File: src/rtl/lab2_cmd_parser.sv
// lab2_cmd_parser: parses "HH op HH CR" ASCII commands from a UART byte
// stream, presents the two operands and the operation to an adder stage,
// and waits (with a timeout) for the adder's ready pulse.
module lab2_cmd_parser #(
  parameter int unsigned TIMEOUT = 255
) (
  input  logic       clk,
  input  logic       Gl_rst_n,
  input  logic [7:0] rx_data,
  input  logic       rx_vld,
  input  logic       adder_rdy,
  output logic [7:0] r1,
  output logic [7:0] r2,
  output logic       subtract,
  output logic       adder_start,
  output logic       busy,
  output logic       err
);

  typedef enum logic [2:0] {
    A_HI, A_LO, OP, B_HI, B_LO, CR, START, WAIT
  } state_t;

  localparam logic [7:0] CH_SPACE = 8'h20;
  localparam logic [7:0] CH_ESC   = 8'h1B;
  localparam logic [7:0] CH_PLUS  = 8'h2B;
  localparam logic [7:0] CH_MINUS = 8'h2D;
  localparam logic [7:0] CH_CR    = 8'h0D;

  state_t      r_state;
  state_t      w_state_nxt;
  logic [3:0]  r_a_hi, r_a_lo, r_b_hi, r_b_lo;
  logic        r_op_sub;
  logic [7:0]  r_r1, r_r2;
  logic        r_sub;
  logic        r_err;
  logic [15:0] r_cnt;

  logic        w_hex_ok;
  logic [3:0]  w_nib;
  logic        w_ld_a_hi, w_ld_a_lo, w_ld_b_hi, w_ld_b_lo, w_ld_op;
  logic        w_load_out;
  logic        w_err_set;
  logic        w_timeout;

  assign w_timeout = (r_cnt == 16'(TIMEOUT - 1));

  // Decode the incoming byte as a hex digit (upper or lower case letters).
  always_comb begin
    w_hex_ok = 1'b0;
    w_nib    = '0;
    if (rx_data >= 8'h30 && rx_data <= 8'h39) begin
      w_hex_ok = 1'b1;
      w_nib    = rx_data[3:0];
    end else if ((rx_data >= 8'h41 && rx_data <= 8'h46) ||
                 (rx_data >= 8'h61 && rx_data <= 8'h66)) begin
      w_hex_ok = 1'b1;
      w_nib    = rx_data[3:0] + 4'd9;
    end
  end

  // Next-state logic plus load/error strobes for the datapath.
  always_comb begin
    w_state_nxt = r_state;
    w_ld_a_hi   = 1'b0;
    w_ld_a_lo   = 1'b0;
    w_ld_b_hi   = 1'b0;
    w_ld_b_lo   = 1'b0;
    w_ld_op     = 1'b0;
    w_load_out  = 1'b0;
    w_err_set   = 1'b0;
    case (r_state)
      START: w_state_nxt = WAIT;
      WAIT: begin
        // Ready takes priority over a coincident timeout.
        if (adder_rdy) begin
          w_state_nxt = A_HI;
        end else if (w_timeout) begin
          w_state_nxt = A_HI;
          w_err_set   = 1'b1;
        end
      end
      default: begin
        if (rx_vld && rx_data != CH_SPACE) begin
          if (rx_data == CH_ESC) begin
            w_state_nxt = A_HI;
          end else begin
            w_state_nxt = A_HI;
            w_err_set   = 1'b1;
            case (r_state)
              A_HI: if (w_hex_ok) begin
                w_ld_a_hi = 1'b1; w_err_set = 1'b0; w_state_nxt = A_LO;
              end
              A_LO: if (w_hex_ok) begin
                w_ld_a_lo = 1'b1; w_err_set = 1'b0; w_state_nxt = OP;
              end
              OP: if (rx_data == CH_PLUS || rx_data == CH_MINUS) begin
                w_ld_op = 1'b1; w_err_set = 1'b0; w_state_nxt = B_HI;
              end
              B_HI: if (w_hex_ok) begin
                w_ld_b_hi = 1'b1; w_err_set = 1'b0; w_state_nxt = B_LO;
              end
              B_LO: if (w_hex_ok) begin
                w_ld_b_lo = 1'b1; w_err_set = 1'b0; w_state_nxt = CR;
              end
              CR: if (rx_data == CH_CR) begin
                w_load_out = 1'b1; w_err_set = 1'b0; w_state_nxt = START;
              end
              default: ;
            endcase
          end
        end
      end
    endcase
  end

  // State register.
  always_ff @(posedge clk or negedge Gl_rst_n) begin
    if (!Gl_rst_n) r_state <= A_HI;
    else           r_state <= w_state_nxt;
  end

  // Nibble/op shadows, registered outputs, err pulse and WAIT counter.
  always_ff @(posedge clk or negedge Gl_rst_n) begin
    if (!Gl_rst_n) begin
      r_a_hi   <= '0;
      r_a_lo   <= '0;
      r_b_hi   <= '0;
      r_b_lo   <= '0;
      r_op_sub <= 1'b0;
      r_r1     <= '0;
      r_r2     <= '0;
      r_sub    <= 1'b0;
      r_err    <= 1'b0;
      r_cnt    <= '0;
    end else begin
      if (w_ld_a_hi) r_a_hi   <= w_nib;
      if (w_ld_a_lo) r_a_lo   <= w_nib;
      if (w_ld_b_hi) r_b_hi   <= w_nib;
      if (w_ld_b_lo) r_b_lo   <= w_nib;
      if (w_ld_op)   r_op_sub <= (rx_data == CH_MINUS);
      if (w_load_out) begin
        r_r1  <= {r_a_hi, r_a_lo};
        r_r2  <= {r_b_hi, r_b_lo};
        r_sub <= r_op_sub;
      end
      r_err <= w_err_set;
      if (r_state == WAIT) r_cnt <= r_cnt + 16'd1;
      else                 r_cnt <= '0;
    end
  end

  assign r1          = r_r1;
  assign r2          = r_r2;
  assign subtract    = r_sub;
  assign err         = r_err;
  assign adder_start = (r_state == START);
  assign busy        = (r_state == START) || (r_state == WAIT);

endmodule

File: config.mk
export PLATFORM = asap7
export DESIGN_NAME = lab2_cmd_parser
export DESIGN_NICKNAME = d
export VERILOG_FILES = /design/src/rtl/lab2_cmd_parser.sv
export SDC_FILE = /design/constraint.sdc
export NUM_CORES = 1
export LEC_CHECK = 0
export ABC_AREA = 1
export BUFFER_PORTS_ARGS = -buffer_cell BUFx3_ASAP7_75t_R
export CAP_MARGIN = 30
export CORE_ASPECT_RATIO = 2
export CORE_UTILIZATION = 35
export CORNER = BC
export CTS_CLUSTER_DIAMETER = 8
export CTS_CLUSTER_SIZE = 14
export DETAILED_ROUTE_END_ITERATION = 8
export SLEW_MARGIN = 20
export SYNTH_ARGS = -nofsm -noshare
export SYNTH_HDL_FRONTEND = slang
export SYNTH_SLANG_ARGS = --single-unit
export TNS_END_PERCENT = 5
File: constraint.sdc
# times in ps, capacitances in fF
create_clock -name clk -period 210 [get_ports clk]
set_clock_uncertainty 15 [all_clocks]
set_input_delay 42 -clock clk [delete_from_list [all_inputs] [get_ports clk]]
set_output_delay 42 -clock clk [all_outputs]
set_load 1 [all_outputs]
==> flow_metrics.tcl, run 1 <==
set metrics [dict create \
    wirelength_um 898 \
    yosys-top-cells-count "71 x NAND2x1, 56 x INVx1, 54 x DFFASRHQNx1, 41 x OAI21x1, 31 x NOR2x1" \
    r2r_cells 9 \
    hold_viol_final 0 \
    dpl-instance-area_um2 61.1 \
    clock_latency_ps 45 \
    ys_warn_count 1 \
    synth_cell_types 26 \
    grt_pass1_wl_um 1490 \
    design_area_um2 63.1 \
    synth_top_area_frac 0.424 \
    design.die.area_um2 192 \
    die_h_um 18.6 \
    end_kind "primary output" \
    start_util 0.355 \
    vias_per_cell 5.14 \
    cts_buffer_depth 2 \
    vias 3204 \
    core_area_um2 136 \
    n_antenna_cell 0 \
    top_layer "M5" \
    leakage_nw 34.8 \
    synth-seq-area-share 0.424 \
    wirelength_m2_um 268 \
    fmaxAchievable_mhz 4800 \
    hold_class "input port to async pin" \
    drive_gt1_frac 0.267 \
    root_buffer "BUFx4" \
    path_clk_slew_ps 23 \
    m3_length_um 563 \
    area_growth_pct 30.7 \
    post-route-util 0.464 \
    async_flop_share 1.00 \
    crit_type "register to primary output" \
    cts_tree "built" \
    ys.flop_type "DFFASRHQNx1" \
    synth.most_common_cell "NAND2x1" \
    dp_hpwl_um 753 \
    fin_crit_ps 209 \
    worst_pin_slew_ps 75.0 \
    cts_buffers 5 \
    htree_levels 2 \
    clkSinkCount 54 \
    fin_crit_sh 0.993 \
    slew_violations 0 \
    setup_viol 0 \
    synth.area.top_cells "DFFASRHQNx1 42%, NAND2x1 13%, OAI21x1 9.9%" \
    crit_path_start_kind "register" \
    fillCellCount 738 \
    netlist_area_um2 48.3 \
    avgRoutedWirePerCell_um 1.44 \
    maxCapViolations 0 \
    grt.total_usage 0.0608 \
    yosysTopAreaCell "DFFASRHQNx1" \
    cp.required_ps 153 \
    worst_slew_margin_rel 0.766 \
    boundaryPins 32 \
    m4_length_um 35 \
    drtIter0Drc 33 \
    power_density_mw_per_mm2 9350 \
    cp_max_fo 3 \
    grt_pass1_vias 3225 \
    outcome "finished clean" \
    port_buffers 31 \
    ys_ff_latch 54 \
    finalPower_uw 590 \
    postRouteAntennaNets 0 \
    tns_ps 0 \
    rsz0062_at_grt "true" \
    drc 0 \
    gr-total-overflow 0 \
    syn_inst 356 \
    avgSynthCellArea_um2 0.136 \
    die_w_um 10.3 \
    grt_max_degree 27 \
    nNetsFinal 512 \
    firstDrtPassIters 2 \
    gp_congestion 0.539 \
    worst_ep_arrival_time_ps 152 \
    placementRows 61 \
    peakVddDrop_uv 3940 \
]
## placed cells by master (no fill, tap or decap), types with 6 or more instances in the layout
cell type	n
BUFx3	76
NAND2x1	71
INVx1	55
DFFASRHQNx1	54
TIEHIx1	54
OAI21x1	41
NOR2x1	31
NAND3x1	18
AND3x1	15
BUFx6f	15
AO21x1	12
AND2x2	10
AOI21x1	6
## stage by stage
step	worst slack (ps)	instances	hold WS, ps
after global routing	-1.78	623	8.57
after detailed placement	-6.71	604	22.7
final	1.49	623	7.40
after floorplan	-4.29	409	10.1
after global placement	-4.83	604	22.6
after CTS	0.151	621	8.08
## routing by layer
metal,vias up,global-route usage
M4,22,0.0124
M1,1342,-
M3,83,0.159
M7,-,0
M6,0,0
M2,1757,0.0977
M5,0,0.0210
## flip-flops by register name (all words and copies together) (netlist names)
name,cells
r_b_lo,4
r_cnt,16
r1,8
r_a_hi,4
r_op_sub,1
r_b_hi,4
r_a_lo,4
r_state,3
err,1
r2,8
subtract,1
## cell type report
class                   instances  area (µm²)  area share
multi-input cells             231        24.1       0.381
well taps                     122        3.56      0.0563
clock inverters                 2       0.175     0.00277
clock buffers                   6       0.744      0.0118
repair buffers                 95        9.13       0.145
tie cells                      54        2.36      0.0374
flip-flops and latches         54        20.5       0.324
inverters                      59        2.64      0.0418
## critical path: stages, from the launching register on
cell	delay [ps]
DFFASRHQNx1	51
NOR2x2	13
BUFx6f	14
AND2x4	15
BUFx6f	12
## path summary, 6_finish.rpt
check                            from           to  slack, ps
hold reg to reg             r_b_lo[0]        r2[0]         20
max in group asynchronous    Gl_rst_n     r_op_sub        128
setup reg to reg           r_state[2]    r_b_hi[0]          5
hold / removal               Gl_rst_n    r_a_lo[1]          7
setup / recovery           r_state[2]  adder_start          1
min in group clk            adder_rdy          err          9
## power by group
group          leakage [nW]  switching (mW)  internal, mW  total (mW)
registers              5.58         0.00820         0.244       0.252
logic                  28.5          0.0660        0.0435       0.110
clock network         0.739           0.132        0.0965       0.229
## kinds of logic (layout without fill, tap and decap cells)
group | count (synthesis) | in the layout | synth area share
other | 1 | 54 | 0.000905
AND/OR/NAND/NOR | 165 | 165 | 0.345
flip-flops | 54 | 54 | 0.424
buffers and inverters | 70 | 162 | 0.0785
AO/OA/AOI/OAI | 65 | 65 | 0.149
XOR/XNOR | 1 | 1 | 0.00332
## what timing repair did
action	CTS	global route
setup buffers	5	2
gates resized for setup	3	2
hold endpoints to repair	30	0
endpoints found under the setup margin	1	16
hold buffers	4	0
pin swaps	1	2
gates cloned	0	0
No activity file was read; power rests on OpenSTA's default activity.
==> inputs of run 2 (changes only) <==
--- a/config.mk
+++ b/config.mk
@@ -14,6 +14,7 @@
 export CTS_CLUSTER_DIAMETER = 8
 export CTS_CLUSTER_SIZE = 14
 export DETAILED_ROUTE_END_ITERATION = 8
+export SETUP_SLACK_MARGIN = 40.0
 export SLEW_MARGIN = 20
 export SYNTH_ARGS = -nofsm -noshare
 export SYNTH_HDL_FRONTEND = slang
==> constraint.sdc (replaced) <==
# times in ps, capacitances in fF
create_clock -name clk -period 200 [get_ports clk]
set_clock_uncertainty 15 [all_clocks]
set_input_delay 40 -clock clk [delete_from_list [all_inputs] [get_ports clk]]
set_output_delay 40 -clock clk [all_outputs]
set_load 1 [all_outputs]
==> flow_metrics.tcl, run 2 (synthesis results as in run 1) <==
set metrics [dict create \
    rsz0062_at_grt "true" \
    slew_violations 0 \
    die_w_um 10.3 \
    design.die.area_um2 192 \
    netSwitchingPower_uw 214 \
    port_buffers 31 \
    setup_viol 9 \
    gr-total-overflow 0 \
    cts_tree "built" \
    grt_max_degree 29 \
    design_area_um2 63.9 \
    worst_ep_arrival_time_ps 152 \
    wirelength_um 910 \
    avgRoutedWirePerCell_um 1.46 \
    htree_levels 2 \
    die_h_um 18.6 \
    placementRows 61 \
    combPwrFrac 0.186 \
    postRouteAntennaNets 0 \
    crit_type "register to primary output" \
    drive_gt1_frac 0.295 \
    top_register "r_cnt" \
    clock_latency_ps 45 \
    leakage_nw 36.1 \
    dpl-instance-area_um2 61.5 \
    core_area_um2 136 \
    intPower_uw 411 \
    hp-start "adder_rdy" \
    layout_common_cells "76 x BUFx3, 68 x NAND2x1, 54 x DFFASRHQNx1, 54 x TIEHIx1, 47 x INVx1" \
    m4_length_um 34 \
    cts_buffer_depth 2 \
    maxCapViolations 0 \
    outcome "finished with violations" \
    worst_pin_slew_ps 95.3 \
    firstDrtPassIters 4 \
    r2r_cells 8 \
    violations "setup timing" \
    p_clk_frac 0.391 \
    p_seq_frac 0.423 \
    area_growth_pct 32.2 \
    ff2ff_setup_slack_ps -4 \
    largest_register_ffs 16 \
    m3_length_um 576 \
    timing.rr.end "r1[4]" \
    end_kind "primary output" \
    hold_depth 4 \
    fin_crit_ps 207 \
    setup_ws_ps -6.53 \
    start_util 0.355 \
    p_sw_frac 0.343 \
    wirelength_m2_um 274 \
    drtIter0Drc 58 \
    vias_per_cell 5.17 \
    vias 3224 \
    regToRegStartpoint "r_state[2]" \
    path_clk_slew_ps 23 \
    grt_pass1_wl_um 1530 \
    boundaryPins 32 \
    root_buffer "BUFx4" \
    gp_congestion 0.533 \
    cts_buffers 5 \
    finalPower_uw 625 \
    crit_path_start_kind "register" \
    cp.required_ps 145 \
    grt.total_usage 0.0615 \
    hold_viol_final 0 \
    n_antenna_cell 0 \
    grt_pass1_vias 3350 \
    holdPathEnd "err" \
    clkSinkCount 54 \
    fmaxAchievable_mhz 4840 \
    cp_max_fo 3 \
    power_density_mw_per_mm2 9790 \
    peakVddDrop_uv 4050 \
    drc 0 \
    layout_commonest_cell "BUFx3" \
    dp_hpwl_um 748 \
    fin_crit_sh 1.03 \
    hold_class "input port to register" \
    whs_ps 7.58 \
    place_ws_ps -10.7 \
    nNetsFinal 512 \
    worst_slew_margin_rel 0.702 \
]
==> run 2: critical path, stage by stage, from the launching register on <==
cell	delay (ps)
DFFASRHQNx1	53
NOR2x2	12
BUFx6f	15
BUFx3	13
BUFx3	12
==> run 2: worst max path at each step <==
stage / from / to / cells past startpoint
after floorplan: rx_data[1] / r1[0] / 10
after global placement: rx_data[2] / r2[1] / 9
after detailed placement: rx_data[4] / r_a_lo[1] / 11
after CTS: r_state[2] / adder_start / 4
after global routing: r_state[2] / adder_start / 4
final: r_state[2] / busy / 4
==> run 2: area by class of cell <==
| type | instances | area [µm²] |
|---|---|---|
| Fill cell | 723 | 72.2 |
| Multi-Input combinational cell | 231 | 24.6 |
| Sequential cell | 54 | 20.5 |
| Timing Repair Buffer | 95 | 9.13 |
| Tap cell | 122 | 3.56 |
| Inverter | 59 | 2.84 |
| Tie cell | 54 | 2.36 |
| Clock buffer | 7 | 0.860 |
| Clock inverter | 1 | 0.102 |
==> run 2: what timing repair did <==
action | CTS | global route
hold buffers | 4 | 0
cloned | 0 | 1
setup endpoints to repair | 73 | 73
gates resized for setup | 18 | 6
endpoints found under the hold margin | 29 | 0
setup buffers | 4 | 0
pin swaps | 16 | 12
==> run 2: per-layer routing <==
layer | global-route usage | share of wire | vias up
M5 | 0.0172 | 0.026 | 0
M6 | 0 | 0 | 0
M4 | 0.0141 | 0.037 | 22
M3 | 0.163 | 0.63 | 73
M7 | 0 | 0 | -
M2 | 0.0985 | 0.30 | 1788
M1 | - | - | 1341
==> run 2: power groups by stage <==
stage	clock network [mW]	registers [mW]	logic (mW)
floorplan	0	0.272	0.0776
global placement	0	0.273	0.113
detailed placement	0	0.273	0.114
CTS	0.248	0.265	0.117
global route	0.257	0.265	0.123
finish	0.244	0.265	0.116
==> run 2: stage by stage <==
step	setup TNS (ps)	cells	util
floorplan	-91.4	409	-
global placement	-273	606	0.452
detailed placement	-308	606	0.452
CTS	-18.2	622	0.468
global route	-112	623	0.469
finish	-33.8	623	0.469
==> inputs of run 3 (changes only) <==
--- a/config.mk
+++ b/config.mk
@@ -5,15 +5,15 @@
 export SDC_FILE = /design/constraint.sdc
 export NUM_CORES = 1
 export LEC_CHECK = 0
-export ABC_AREA = 1
 export BUFFER_PORTS_ARGS = -buffer_cell BUFx3_ASAP7_75t_R
 export CAP_MARGIN = 30
 export CORE_ASPECT_RATIO = 2
-export CORE_UTILIZATION = 35
+export CORE_UTILIZATION = 59
 export CORNER = BC
 export CTS_CLUSTER_DIAMETER = 8
 export CTS_CLUSTER_SIZE = 14
 export DETAILED_ROUTE_END_ITERATION = 8
+export PLACE_DENSITY = 0.81
 export SETUP_SLACK_MARGIN = 40.0
 export SLEW_MARGIN = 20
 export SYNTH_ARGS = -nofsm -noshare
==> flow_metrics.tcl, run 3 <==
set metrics [dict create \
    slowest_delay_ps 47 \
    setup_viol 5 \
    area_growth_pct 30.1 \
    hold_class "input port to async pin" \
    drtIter0Drc 48 \
    synth_cell_types 29 \
    wirelength_um 881 \
    regArea_um2 20.5 \
    tns_ps -27.1 \
    grt_max_degree 55 \
    multiInputGateArea_um2 20.1 \
    crit_type "register to primary output" \
    fmaxAchievable_mhz 4800 \
    synth.area.top_cells "DFFASRHQNx1 47%, AND3x1 6.6%, AOI21x1 5.4%" \
    core_area_um2 71.2 \
    vias_per_cell 6.06 \
    slew_violations 0 \
    cts_buffer_depth 2 \
    n_antenna_cell 0 \
    fin_crit_sh 1.04 \
    clock_latency_ps 46 \
    layout_commonest_cell "BUFx3" \
    htree_levels 2 \
    rsz0062_at_grt "true" \
    avgSynthCellArea_um2 0.142 \
    yosysTopAreaCell "DFFASRHQNx1" \
    hold_viol_final 0 \
    avgRoutedWirePerCell_um 1.67 \
    async_flop_share 1.00 \
    worst_pin_slew_ps 122 \
    start_util 0.611 \
    syn_inst 306 \
    netlist_area_um2 43.5 \
    m3_length_um 571 \
    leakage_nw 34.6 \
    largest_register_ffs 16 \
    fin_crit_ps 208 \
    top_register "r_cnt" \
    design.die.area_um2 114 \
    end_kind "primary output" \
    ys.flop_type "DFFASRHQNx1" \
    cts_tree "built" \
    drive_gt1_frac 0.364 \
    nNetsFinal 450 \
    fillCellCount 377 \
    post-route-util 0.795 \
    crit_path_start_kind "register" \
    path_clk_slew_ps 24 \
    layout_common_cells "71 x BUFx3, 54 x DFFASRHQNx1, 54 x TIEHIx1, 36 x INVx1, 32 x AND3x1" \
    gr-total-overflow 0 \
    ff2ff_setup_slack_ps -7 \
    cts_buffers 5 \
    cp_max_fo 4 \
    cpMaxStageDelayCell "DFFASRHQNx1" \
    yosys-top-cells-count "54 x DFFASRHQNx1, 39 x INVx1, 33 x AND3x1, 25 x AO21x1, 22 x OA21x2" \
    wirelength_m2_um 244 \
    boundaryPins 32 \
    synth-seq-area-share 0.470 \
    violations "setup timing" \
    cp.required_ps 145 \
    die_w_um 8.07 \
    placementRows 44 \
    maxCapViolations 0 \
    root_buffer "BUFx4" \
    r2r_cells 5 \
    gp_congestion 0.554 \
    ys_warn_count 1 \
    worst_slew_margin_rel 0.620 \
    worst_ep_arrival_time_ps 153 \
    synth.most_common_cell "DFFASRHQNx1" \
    grt_pass1_wl_um 1410 \
    power_density_mw_per_mm2 12900 \
    ys_ff_latch 54 \
    grt_pass1_vias 3084 \
    port_buffers 31 \
    synth_top_area_frac 0.470 \
    peakVddDrop_uv 4620 \
    setup_ws_ps -8.34 \
    dp_hpwl_um 700 \
    firstDrtPassIters 4 \
    cp_cell_sequence "OR2x2 -> INVx2 -> AND2x4 -> BUFx6f" \
    clkSinkCount 54 \
    timing.rr.end "r_cnt[15]" \
    regToRegStartpoint "r_cnt[3]" \
    postRouteAntennaNets 0 \
    grt.total_usage 0.0976 \
    vias 3195 \
    m4_length_um 42 \
    die_h_um 14.1 \
    drc 0 \
    outcome "finished with violations" \
]
## run 3: cell count changes in the layout (fill, tap and decap cells not counted), sizes merged, moves of 14 or more
cell | before | now
AND3 | 15 | 33
AOI21 | 6 | 20
INV | 60 | 41
NAND2 | 73 | 19
NAND3 | 18 | 1
NOR2 | 34 | 5
OA21 | 5 | 22
OAI21 | 41 | 4
## run 3: area by class of cell
class | count | area share
inverters | 39 | 0.0312
clock inverters | 3 | 0.00876
multi-input cells | 198 | 0.355
flip-flops and latches | 54 | 0.362
repair buffers | 86 | 0.147
tie cells | 54 | 0.0417
clock buffers | 5 | 0.00901
well taps | 88 | 0.0453
## run 3: logic make-up (layout without fill, tap and decap cells)
group	after synthesis	in the layout	synth area share
buf+inv	53	133	0.0724
xor+xnor	4	4	0.0147
flops	54	54	0.470
compound gates	79	79	0.191
simple gates	115	115	0.251
other cells	1	54	0.00101
## run 3: routing by layer
layer / GRT usage / part of all wire / up-vias
M4: 0.0229 / 0.048 / 22
M2: 0.144 / 0.28 / 1798
M5: 0.0241 / 0.025 / 0
M7: 0 / 0 / -
M3: 0.271 / 0.65 / 118
M1: - / - / 1257
M6: 0 / 0 / 0
## run 3: what timing repair did
item / in CTS / in global routing
hold buffers: 1 / 0
resized for setup: 11 / 4
setup endpoints to repair: 72 / 70
setup buffers: 6 / 2
hold endpoints to repair: 20 / 0
pin swaps: 54 / 30
## run 3: worst max path at each step
stage | endpoint | slack, ps | startpoint | cells after the start
final | adder_start | -8 | r_state[1] | 4
after global routing | adder_start | -11 | r_state[2] | 4
after CTS | adder_start | -10 | r_state[1] | 4
after detailed placement | r_a_lo[1] | -27 | rx_data[2] | 7
after global placement | r_a_lo[0] | -25 | rx_data[2] | 7
after floorplan | r_cnt[15] | -21 | r_cnt[0] | 5
## run 3: report_power, final
group	internal (mW)	switching, mW	total [mW]	leakage (nW)
combinational	0.0834	0.0870	0.170	28.0
sequential	0.329	0.0162	0.345	6.03
clock	0.0729	0.144	0.216	0.605
## run 3: worst max-delay path: cells and delay by family, from the launching register on
kind                   cells  cell delay, ps
buffers and inverters      2              21
DFF                        1              47
and+or+nand+nor            2              38
## run 3: through the flow
step | hold slack (ps) | worst slack, ps | instances | instance area (µm²) | power (mW)
2_1_floorplan | 8.10 | -20.6 | 359 | 46.2 | 0.476
3_3_place_gp | 23.6 | -25.0 | 510 | 54.3 | 0.516
3_5_place_dp | 23.8 | -26.8 | 510 | 54.3 | 0.518
4_1_cts | 2.65 | -10.3 | 525 | 56.4 | 0.727
5_1_grt | 4.97 | -11.0 | 527 | 56.6 | 0.750
6_report | 6.07 | -8.34 | 527 | 56.6 | 0.732
